[config.mk]
export PLATFORM = ihp-sg13g2
export DESIGN_NAME = dbgapb_host
export DESIGN_NICKNAME = d
export VERILOG_FILES = /design/src/rtl/dbgapb_host_pkg.sv /design/src/rtl/dbgapb_host_xfer.sv /design/src/rtl/dbgapb_host.sv
export SDC_FILE = /design/constraint.sdc
export NUM_CORES = 1
export LEC_CHECK = 0
export BUFFER_PORTS_ARGS = -buffer_cell sg13g2_buf_2
export CAP_MARGIN = 20
export CORE_AREA = 18 18 138 259
export CTS_BUF_LIST = sg13g2_buf_2
export CTS_CLUSTER_DIAMETER = 150
export DETAILED_ROUTE_END_ITERATION = 7
export DIE_AREA = 0 0 156 277
export HOLD_SLACK_MARGIN = 0.12
export PLACE_DENSITY = 0.69
export SLEW_MARGIN = 15
export SYNTH_ARGS = -nofsm -noshare
export SYNTH_HDL_FRONTEND = slang
export SYNTH_SLANG_ARGS = --single-unit
[constraint.sdc]
create_clock -name pclk -period 1.85 [get_ports pclk]
set_clock_uncertainty 0.1 [all_clocks]
set_input_delay 0.4625 -clock pclk [delete_from_list [all_inputs] [get_ports pclk]]
set_output_delay 0.4625 -clock pclk [all_outputs]
set_load 0.005 [all_outputs]
[src/rtl/dbgapb_host_pkg.sv]
// dbgapb_host_pkg: register offsets, debug instruction codes, enums and the per-command step table
package dbgapb_host_pkg;

    localparam logic [7:0] OFF_DBG_EN   = 8'h00;
    localparam logic [7:0] OFF_INST     = 8'h04;
    localparam logic [7:0] OFF_INST_WR  = 8'h08;
    localparam logic [7:0] OFF_WDATA    = 8'h0C;
    localparam logic [7:0] OFF_WDATA_WR = 8'h10;
    localparam logic [7:0] OFF_RDATA    = 8'h14;

    localparam logic [11:0] CODE_ATTACH     = 12'h001;
    localparam logic [11:0] CODE_RESUME     = 12'h002;
    localparam logic [11:0] CODE_INSTREG_WR = 12'h003;
    localparam logic [11:0] CODE_EXECUTE    = 12'h004;
    localparam logic [11:0] CODE_STATUS_RD  = 12'h005;
    localparam logic [11:0] CODE_PC_RD      = 12'h006;
    localparam logic [11:0] CODE_GPR_RD     = 12'h007;
    localparam logic [11:0] CODE_CSR_RD     = 12'h008;
    localparam logic [11:0] CODE_GPR_WR     = 12'h009;
    localparam logic [11:0] CODE_CSR_WR     = 12'h00A;

    localparam logic [3:0] STRB_ALL = 4'hF;

    typedef enum logic [3:0] {
        OP_ATTACH, OP_RESUME, OP_STATUS_RD, OP_PC_RD, OP_GPR_RD,
        OP_CSR_RD, OP_GPR_WR, OP_CSR_WR, OP_EXEC
    } cmd_op_e;

    typedef enum logic [2:0] {ST_IDLE, ST_SETUP, ST_ACCESS, ST_GAP, ST_RESP} state_e;

    // One APB step: register offset, direction, write data, and whether it
    // is followed by the bus-idle gap or ends the command.
    typedef struct packed {
        logic [7:0]  off;
        logic        wr;
        logic [31:0] wd;
        logic        gap;
        logic        last;
    } step_t;

    function automatic step_t mk(input logic [7:0] off, input logic wr, input logic [31:0] wd,
                                 input logic gap, input logic last);
        return {off, wr, wd, gap, last};
    endfunction

    function automatic logic [31:0] inst(input logic [11:0] a, input logic [11:0] c);
        return {4'b0, a, 4'b0, c};
    endfunction

    function automatic logic [11:0] op_code(input cmd_op_e op);
        case (op)
            OP_ATTACH:    return CODE_ATTACH;
            OP_RESUME:    return CODE_RESUME;
            OP_STATUS_RD: return CODE_STATUS_RD;
            OP_PC_RD:     return CODE_PC_RD;
            OP_GPR_RD:    return CODE_GPR_RD;
            OP_CSR_RD:    return CODE_CSR_RD;
            OP_GPR_WR:    return CODE_GPR_WR;
            OP_CSR_WR:    return CODE_CSR_WR;
            default:      return 12'h000;
        endcase
    endfunction

    // Step 0 is always the DBG_EN write; command-specific steps start at 1.
    function automatic step_t get_step(input cmd_op_e op, input logic [2:0] i,
                                       input logic [11:0] a, input logic [31:0] d);
        step_t s;
        logic [31:0] ic;
        ic = inst(a, op_code(op));
        s = mk(OFF_DBG_EN, 1'b1, 32'd1, 1'b0, 1'b0);
        if (i != 3'd0) begin
            case (op)
                OP_ATTACH, OP_RESUME:
                    s = i == 3'd1 ? mk(OFF_INST, 1'b1, inst(12'h0, op_code(op)), 1'b0, 1'b0)
                                  : mk(OFF_INST_WR, 1'b1, 32'd1, 1'b0, 1'b1);
                OP_STATUS_RD, OP_PC_RD, OP_GPR_RD, OP_CSR_RD:
                    s = i == 3'd1 ? mk(OFF_INST, 1'b1, ic, 1'b0, 1'b0)
                      : i == 3'd2 ? mk(OFF_INST_WR, 1'b1, 32'd1, 1'b1, 1'b0)
                                  : mk(OFF_RDATA, 1'b0, 32'd0, 1'b0, 1'b1);
                OP_GPR_WR, OP_CSR_WR:
                    s = i == 3'd1 ? mk(OFF_WDATA, 1'b1, d, 1'b0, 1'b0)
                      : i == 3'd2 ? mk(OFF_WDATA_WR, 1'b1, 32'd1, 1'b0, 1'b0)
                      : i == 3'd3 ? mk(OFF_INST, 1'b1, ic, 1'b0, 1'b0)
                                  : mk(OFF_INST_WR, 1'b1, 32'd1, 1'b0, 1'b1);
                default:
                    s = i == 3'd1 ? mk(OFF_WDATA, 1'b1, d, 1'b0, 1'b0)
                      : i == 3'd2 ? mk(OFF_WDATA_WR, 1'b1, 32'd1, 1'b0, 1'b0)
                      : i == 3'd3 ? mk(OFF_INST, 1'b1, inst(12'h0, CODE_INSTREG_WR), 1'b0, 1'b0)
                      : i == 3'd4 ? mk(OFF_INST_WR, 1'b1, 32'd1, 1'b0, 1'b0)
                      : i == 3'd5 ? mk(OFF_INST, 1'b1, inst(12'h0, CODE_EXECUTE), 1'b0, 1'b0)
                                  : mk(OFF_INST_WR, 1'b1, 32'd1, 1'b0, 1'b1);
            endcase
        end
        return s;
    endfunction

endpackage

[src/rtl/dbgapb_host_xfer.sv]
// dbgapb_host_xfer: one APB transfer (SETUP then ACCESS until pready or timeout)
//   start            load address/data/direction and enter SETUP next cycle
//   ld_addr/ld_wdata/ld_write  transfer parameters sampled with start
//   done/err         combinational completion and error of the current ACCESS cycle
//   psel..pwdata     registered APB master outputs; pready/pslverr APB response
// Optional DBGAPB_HOST_TIMEOUT_EN: abort ACCESS after TIMEOUT wait cycles.
module dbgapb_host_xfer
    import dbgapb_host_pkg::*;
#(
    parameter int TIMEOUT = 1023
) (
    input  logic        pclk,
    input  logic        presetn,
    input  logic        start,
    input  logic [31:0] ld_addr,
    input  logic [31:0] ld_wdata,
    input  logic        ld_write,
    input  logic        pready,
    input  logic        pslverr,
    output logic        psel,
    output logic        penable,
    output logic        pwrite,
    output logic [31:0] paddr,
    output logic [3:0]  pstrb,
    output logic [31:0] pwdata,
    output logic        done,
    output logic        err
);

    logic to;

`ifdef DBGAPB_HOST_TIMEOUT_EN
    logic [9:0] cnt;

    always_ff @(posedge pclk or negedge presetn) begin
        if (!presetn) cnt <= '0;
        else          cnt <= (penable && !pready) ? cnt + 10'd1 : 10'd0;
    end

    assign to = penable && !pready && cnt == 10'(TIMEOUT - 1);
`else
    assign to = 1'b0;
`endif

    assign done = penable && (pready || to);
    assign err  = penable && ((pready && pslverr) || to);

    always_ff @(posedge pclk or negedge presetn) begin
        if (!presetn) begin
            psel    <= 1'b0;
            penable <= 1'b0;
            pwrite  <= 1'b0;
            paddr   <= '0;
            pstrb   <= '0;
            pwdata  <= '0;
        end else if (start) begin
            psel    <= 1'b1;
            penable <= 1'b0;
            pwrite  <= ld_write;
            paddr   <= ld_addr;
            pstrb   <= ld_write ? STRB_ALL : 4'h0;
            pwdata  <= ld_wdata;
        end else if (done) begin
            psel    <= 1'b0;
            penable <= 1'b0;
        end else if (psel) begin
            penable <= 1'b1;
        end
    end

endmodule

[src/rtl/dbgapb_host.sv]
// dbgapb_host: sequences debug commands into APB register accesses on a debug port
//   cmd_valid/cmd_ready/cmd_op/cmd_addr/cmd_wdata  command request
//   rsp_valid/rsp_rdata/rsp_err                    one-cycle completion pulse, data held
//   psel/penable/pwrite/paddr/pstrb/pwdata         APB master; prdata/pready/pslverr response
// Optional DBGAPB_HOST_TIMEOUT_EN: ACCESS phases time out after TIMEOUT cycles.
module dbgapb_host
    import dbgapb_host_pkg::*;
#(
    parameter logic [31:0] PADDR_BASE = 32'h0,
    parameter int          TIMEOUT    = 1023
) (
    input  logic        pclk,
    input  logic        presetn,
    input  logic        cmd_valid,
    output logic        cmd_ready,
    input  logic [3:0]  cmd_op,
    input  logic [11:0] cmd_addr,
    input  logic [31:0] cmd_wdata,
    output logic        rsp_valid,
    output logic [31:0] rsp_rdata,
    output logic        rsp_err,
    output logic        psel,
    output logic        penable,
    output logic        pwrite,
    output logic [31:0] paddr,
    output logic [3:0]  pstrb,
    output logic [31:0] pwdata,
    input  logic [31:0] prdata,
    input  logic        pslverr,
    input  logic        pready
);

    state_e      state, state_n;
    cmd_op_e     op_q, ld_op;
    logic [11:0] addr_q, ld_addr;
    logic [31:0] wdata_q, ld_wdata;
    logic [2:0]  idx, ld_i;
    logic [1:0]  gap_cnt;
    logic        rdy, accept, start, done, xerr, en_done, last_q, gap_q;
    step_t       ld;

    assign cmd_ready = rdy;
    assign accept    = cmd_valid && rdy;

    // The step loaded on entry to SETUP: from the live command on accept
    // (skipping the DBG_EN step once enabled), otherwise the step after idx.
    always_comb begin
        ld_op    = state == ST_IDLE ? cmd_op_e'(cmd_op) : op_q;
        ld_addr  = state == ST_IDLE ? cmd_addr : addr_q;
        ld_wdata = state == ST_IDLE ? cmd_wdata : wdata_q;
        ld_i     = state == ST_IDLE ? {2'b0, en_done} : idx + 3'd1;
        ld       = get_step(ld_op, ld_i, ld_addr, ld_wdata);
    end

    always_comb begin
        state_n = state;
        case (state)
            ST_IDLE:   if (accept) state_n = cmd_op <= 4'd8 ? ST_SETUP : ST_RESP;
            ST_SETUP:  state_n = ST_ACCESS;
            ST_ACCESS: if (done) state_n = (xerr || last_q) ? ST_RESP : gap_q ? ST_GAP : ST_SETUP;
            ST_GAP:    if (gap_cnt == 2'd2) state_n = ST_SETUP;
            default:   state_n = ST_IDLE;
        endcase
        start = state_n == ST_SETUP;
    end

    always_ff @(posedge pclk or negedge presetn) begin
        if (!presetn) state <= ST_IDLE;
        else          state <= state_n;
    end

    always_ff @(posedge pclk or negedge presetn) begin
        if (!presetn) begin
            rdy       <= 1'b0;
            rsp_valid <= 1'b0;
            rsp_err   <= 1'b0;
            rsp_rdata <= '0;
            op_q      <= OP_ATTACH;
            addr_q    <= '0;
            wdata_q   <= '0;
            idx       <= '0;
            gap_cnt   <= '0;
            en_done   <= 1'b0;
            last_q    <= 1'b0;
            gap_q     <= 1'b0;
        end else begin
            rdy       <= state_n == ST_IDLE;
            rsp_valid <= state_n == ST_RESP;
            gap_cnt   <= state == ST_GAP ? gap_cnt + 2'd1 : 2'd0;
            if (accept) begin
                op_q    <= cmd_op_e'(cmd_op);
                addr_q  <= cmd_addr;
                wdata_q <= cmd_wdata;
            end
            if (start) begin
                idx    <= ld_i;
                last_q <= ld.last;
                gap_q  <= ld.gap;
            end
            if (state == ST_ACCESS && done && !xerr && idx == 3'd0) en_done <= 1'b1;
            // Only the RDATA step is a read, so a clean read completion carries the result.
            if (state_n == ST_RESP) begin
                rsp_err   <= state == ST_IDLE || xerr;
                rsp_rdata <= (state == ST_ACCESS && !pwrite && !xerr) ? prdata : 32'd0;
            end
        end
    end

    dbgapb_host_xfer #(.TIMEOUT(TIMEOUT)) u_xfer (
        .pclk     (pclk),
        .presetn  (presetn),
        .start    (start),
        .ld_addr  (PADDR_BASE + {24'b0, ld.off}),
        .ld_wdata (ld.wd),
        .ld_write (ld.wr),
        .pready   (pready),
        .pslverr  (pslverr),
        .psel     (psel),
        .penable  (penable),
        .pwrite   (pwrite),
        .paddr    (paddr),
        .pstrb    (pstrb),
        .pwdata   (pwdata),
        .done     (done),
        .err      (xerr)
    );

endmodule
==> results of run 1 <==
## metal layers
metal | up-vias | global-route usage | routed length, um
Metal1 | 3187 | - | -
Metal2 | 3011 | 0.242 | 15400
Metal3 | 254 | 0.141 | 13400
Metal4 | 2 | 0.00403 | 1870
Metal5 | - | 0 | 2
## synthesized netlist by cell type, types with 3 or more instances
master | count | area share
a21o_1 | 24 | 0.024
a21oi_1 | 33 | 0.024
a221oi_1 | 4 | 0.0046
a22oi_1 | 8 | 0.0069
and2_1 | 7 | 0.0051
buf_1 | 57 | 0.033
buf_2 | 28 | 0.020
buf_4 | 10 | 0.012
buf_8 | 7 | 0.013
dfrbpq_1 | 131 | 0.51
inv_1 | 42 | 0.018
mux2_1 | 82 | 0.12
nand2_1 | 47 | 0.027
nand2b_1 | 9 | 0.0065
nand3_1 | 50 | 0.036
nand4_1 | 42 | 0.036
nor2_1 | 19 | 0.011
nor2b_1 | 5 | 0.0036
nor3_1 | 14 | 0.010
nor4_1 | 7 | 0.0061
o21ai_1 | 53 | 0.038
or2_1 | 4 | 0.0029
or3_1 | 7 | 0.0071
or4_1 | 3 | 0.0035
xnor2_1 | 4 | 0.0046
## final cells by class
class,instances,area [um^2]
Clock buffer,49,445
Clock inverter,3,16.3
Fill cell,1515,12500
Inverter,42,229
Multi-Input combinational cell,435,4910
Sequential cell,131,6420
Tie cell,29,210
Timing Repair Buffer,359,3750
## power by group through the flow
stage / registers [mW] / logic [mW] / clock network [mW]
floorplan: 5.67 / 2.70 / 0
global placement: 5.84 / 3.78 / 0
detailed placement: 5.85 / 3.83 / 0
CTS: 5.80 / 3.90 / 1.26
global route: 5.89 / 4.38 / 1.40
finish: 5.79 / 3.98 / 1.24
## metrics by stage
step / util / cells / hold WS, ps / setup WS [ps]
floorplan: - / 739 / 153 / 326
detailed placement: 0.501 / 918 / 173 / -1.90
global placement: 0.500 / 917 / 168 / 134
finish: 0.562 / 1048 / 185 / 182
global route: 0.562 / 1048 / 176 / 62.7
CTS: 0.541 / 1012 / 120 / 243
## sequential cells by signal (all words and copies together) (netlist names), 3 cells and up
signal and flops:
rsp_rdata 32, addr_q 12, u_xfer.paddr 3, u_xfer.pwdata 32, wdata_q 32, idx 3
op_q 4
## worst reg2reg max path: stages (launching register included)
cell and delay [ps]:
dfrbpq_1 260, nor3_1 250, buf_1 230, buf_1 140
buf_1 160, nand4_1 140, nand3_1 60, a21o_1 80
mux2_1 90
## what timing repair did
action | in CTS | in global routing
setup buffers | 0 | 0
endpoints found under the setup margin | 0 | 0
endpoints found under the hold margin | 42 | 36
hold buffers | 42 | 36
## worst paths after layout
path / start / to / slack [ps] / depth (start not counted)
max: pready / rsp_rdata[19] / 180 / 11
min: gap_cnt[0] / gap_cnt[0] / 180 / 1
max reg2reg: rsp_valid / u_xfer.pwdata[27] / 230 / 8
min reg2reg: gap_cnt[0] / gap_cnt[0] / 180 / 1
max in group asynchronous: presetn / addr_q[2] / 580 / 5
min in group asynchronous: presetn / addr_q[11] / 500 / 2
## cell families (layout without fill, tap and decap cells)
kind of cell / count (synthesis) / count (layout) / synth area share
AND/OR/NAND/NOR: 224 / 224 / 0.167
buffers and inverters: 144 / 453 / 0.0962
flip-flops: 131 / 131 / 0.512
AO/OA/AOI/OAI: 123 / 123 / 0.0992
multiplexers: 82 / 82 / 0.119
XOR/XNOR: 6 / 6 / 0.00694
other: 1 / 29 / 0.000579
==> run metrics, run 1 <==
outcome finished with violations; failing checks fanout limit; vias in the first global route 6435; largest net degree at the start of global routing 17; ratio of cells with drive above 1 in the final layout 0.222; Sw Ratio 0.296; first-pass GRT wire length 45900 um; Worst setup EP type flip-flop; Period minus WS final 1670 ps; endpoints failing setup 0; CTS tree done; clk root buf buf_2; synthesized area per cell 17.6 um^2; row cnt 63; RSZ-0062 raised after global routing no; H-tree depth 5; total power 11.0 mW; die area 0.0432 mm^2; data arrival time of the worst path 1850 ps; Placer Congestion 0.562; post-synthesis cell type count 35; Comb pwr share 0.361; Initial Util 0.441; DRT Pass-1 Iters 4; PD cells 690 mW/mm^2; Worst VDD drop 9180 uV; Synth Register Bits 131; period utilisation layout 0.901; Max Cap Viol 0; Slew Limit Fails 0; CTS Buffer Depth 3; crit path launch type input port; sequential share of power 0.526; Syn-to-layout area delta 27.4%; # resized after CTS 0; worst hold path class flip-flop to flip-flop; synth warn 1; most frequent cells in the layout 217 x buf_2, 131 x dfrbpq_1, 103 x buf_1; Area after DPL 0.0142 mm^2; Design Area, Final 0.0160 mm^2; drt drc 0; Post-synth top flop dfrbpq_1; die width 156 um; initial antenna violation count 0; TritonCTS Buffers 49; crit path kind input port to flip-flop; Worst Path Max Fanout 8; sequential element share of the synthesized area 0.512; pins over their fanout limit 1; Worst slew margin 0.859; cells after synthesis 711; # nets final 1132; port buffer count 161; drt first-iter violations 398; post-DP HPWL 23200 um; Worst-Skew Late Latency 430 ps; Routed WL per cell 29.3 um; Antenna Nets Post-Route 0; GRT Residual Overflow 0; vias per cell 6.16; Worst Path Required 2030 ps; Post-Syn Area 0.0125 mm^2; n_diodes 0; Least-Margin Pin Slew 354 ps; CP max-delay cell dlygate4sd3_1; crit-path max cell delay 350 ps; Pleak 889 nW; Cell Int Power 7.76 mW; # Taps 0; total track usage 0.0940; CP delay by family, top buffers and inverters; Worst-path clk slew 60 ps; commonest non-fill, non-tap cell in the layout buf_2; number of vias in the routed layout 6454; Post-Route WL 30700 um; Final Hold Vio Count 0; # IOs 191; Max Fclk 600 MHz; clock share of power 0.113; setup tns final 0 ps; Sink Count 131; core box area 0.0285 mm^2; critical-path cell list dlygate4sd3_1 > buf_2 > and2_1 > nand4_1 > o21ai_1 > buf_8 > buf_2 > buf_1 > buf_1 > nand3_1 > o21ai_1; height of the die 277 um; NetSw 3.26 mW; crit path buf inv count 6
Power figures use the tool's default switching activity.
==> run 2, diff against run 1 <==
--- a/config.mk
+++ b/config.mk
@@ -7,13 +7,13 @@
 export LEC_CHECK = 0
 export BUFFER_PORTS_ARGS = -buffer_cell sg13g2_buf_2
 export CAP_MARGIN = 20
-export CORE_AREA = 18 18 138 259
+export CORE_AREA = 18 18 186 189
 export CTS_BUF_LIST = sg13g2_buf_2
 export CTS_CLUSTER_DIAMETER = 150
 export DETAILED_ROUTE_END_ITERATION = 7
-export DIE_AREA = 0 0 156 277
+export DIE_AREA = 0 0 204 207
 export HOLD_SLACK_MARGIN = 0.12
-export PLACE_DENSITY = 0.69
+export PLACE_DENSITY = 0.7
 export SLEW_MARGIN = 15
 export SYNTH_ARGS = -nofsm -noshare
 export SYNTH_HDL_FRONTEND = slang
==> run metrics, run 2 (synthesis results as in run 1) <==
outcome finished with violations; failing checks fanout limit; Placer Congestion 0.535; H-tree depth 5; Post-Route WL 30500 um; post-DP HPWL 21900 um; # resized after CTS 0; die width 204 um; # Taps 0; Final Hold Vio Count 0; Worst Path Max Fanout 8; number of vias in the routed layout 6273; Sw Ratio 0.293; worst slack, placed 31.6 ps; DRT Pass-1 Iters 5; GRT Residual Overflow 0; final worst-path setup slack 134 ps; vias per cell 6.03; Setup Buffers After CTS 0; Largest regs rsp_rdata (32), u_xfer.pwdata (32), wdata_q (32); total power 11.0 mW; setup tns final 0 ps; Period minus WS final 1720 ps; RSZ-0062 raised after global routing no; height of the die 207 um; hold path depth 1; Routed WL per cell 29.3 um; Slew Limit Fails 0; n_diodes 0; NetSw 3.23 mW; worst hold margin 185 ps; die area 0.0422 mm^2; Sink Count 131; clk root buf buf_2; hold endpoint gap_cnt[0]; r2r startpoint rsp_valid; sequential share of power 0.527; crit path kind input port to flip-flop; CTS tree done; ratio of cells with drive above 1 in the final layout 0.232; Worst setup EP type flip-flop; Antenna Nets Post-Route 0; core box area 0.0285 mm^2; initial antenna violation count 0; most frequent cells in the layout 224 x buf_2, 131 x dfrbpq_1, 86 x buf_1; Syn-to-layout area delta 27.5%; PD cells 687 mW/mm^2; Worst VDD drop 7360 uV; reg2reg path depth 8; drt first-iter violations 263; Worst Min Path Start gap_cnt[0]; drt drc 0; Worst Path Required 2050 ps; Pleak 898 nW; CTS Buffer Depth 3; pins over their fanout limit 1; endpoints failing setup 0; period utilisation layout 0.927; Initial Util 0.440; port buffer count 161; Max Fclk 583 MHz; hold_buf cts 64; data arrival time of the worst path 1910 ps; Worst slew margin 0.877; # nets final 1125; Max Cap Viol 0; fill count 1497; Least-Margin Pin Slew 309 ps; Comb pwr share 0.360; total track usage 0.0942; Worst-Skew Late Latency 440 ps; FF-to-FF End u_xfer.pwdata[23]; Worst-path clk slew 60 ps; worst hold path class flip-flop to flip-flop; vias in the first global route 6355; largest net degree at the start of global routing 17; clock share of power 0.113; Cell Int Power 7.77 mW; crit path launch type input port; first-pass GRT wire length 45000 um; row cnt 45; # IOs 191; commonest non-fill, non-tap cell in the layout buf_2; TritonCTS Buffers 49; r2r setup slk 220 ps
[run 2: cell count changes in the layout (fill, tap and decap cells not counted), sizes merged]
cell         delta
dlygate4sd3     +1
buf             -8
[run 2: worst max path at each step]
stage                          from                 to  slack [ps]  depth (start not counted)
after global placement    cmd_valid             idx[1]         100                          8
after detailed placement  cmd_valid       rsp_rdata[2]          30                          9
final                     cmd_op[3]      rsp_rdata[14]         130                         10
after global routing      rsp_valid  u_xfer.pwdata[23]          70                          8
after floorplan           cmd_op[3]   u_xfer.pwdata[5]         330                          9
after CTS                 rsp_valid    u_xfer.paddr[3]         250                          7
[run 2: power by group through the flow]
stage | Sequential, mW | Combinational [mW] | Clock (mW)
after floorplan | 5.67 | 2.70 | 0
after CTS | 5.78 | 3.89 | 1.24
after detailed placement | 5.84 | 3.79 | 0
final | 5.79 | 3.96 | 1.25
after global placement | 5.82 | 3.76 | 0
after global routing | 5.88 | 4.33 | 1.40
[run 2: metal layers]
layer,share of wire,global-route usage,wire length [um],up-vias
Metal1,-,-,-,3178
Metal4,0.033,0.00237,1000,0
Metal3,0.46,0.152,14000,170
Metal2,0.51,0.233,15500,2925
Metal5,0,0,0,-
[run 2: area by class of cell]
cell class / instances / area (um^2) / area share
sequential: 131 / 6420 / 0.401
clock inverter: 3 / 16.3 / 0.00102
multi-input combinational: 435 / 4910 / 0.307
clock buffer: 49 / 445 / 0.0278
inverter: 42 / 229 / 0.0143
timing repair buffer: 352 / 3770 / 0.235
tie: 29 / 210 / 0.0132
[run 2: per-stage QoR]
stage / util / cell area [um^2] / cells
after floorplan: - / 12700 / 739
after global placement: 0.500 / 14200 / 910
after detailed placement: 0.500 / 14200 / 910
after CTS: 0.553 / 15800 / 1026
after global routing: 0.561 / 16000 / 1041
final: 0.561 / 16000 / 1041
[run 2: critical path: stages]
cell and delay, ps:
dlygate4sd3_1 370, buf_2 130, inv_1 70, or3_1 190, o21ai_1 110, buf_4 150
buf_1 130, buf_8 110, nand3_1 110, o21ai_1 80
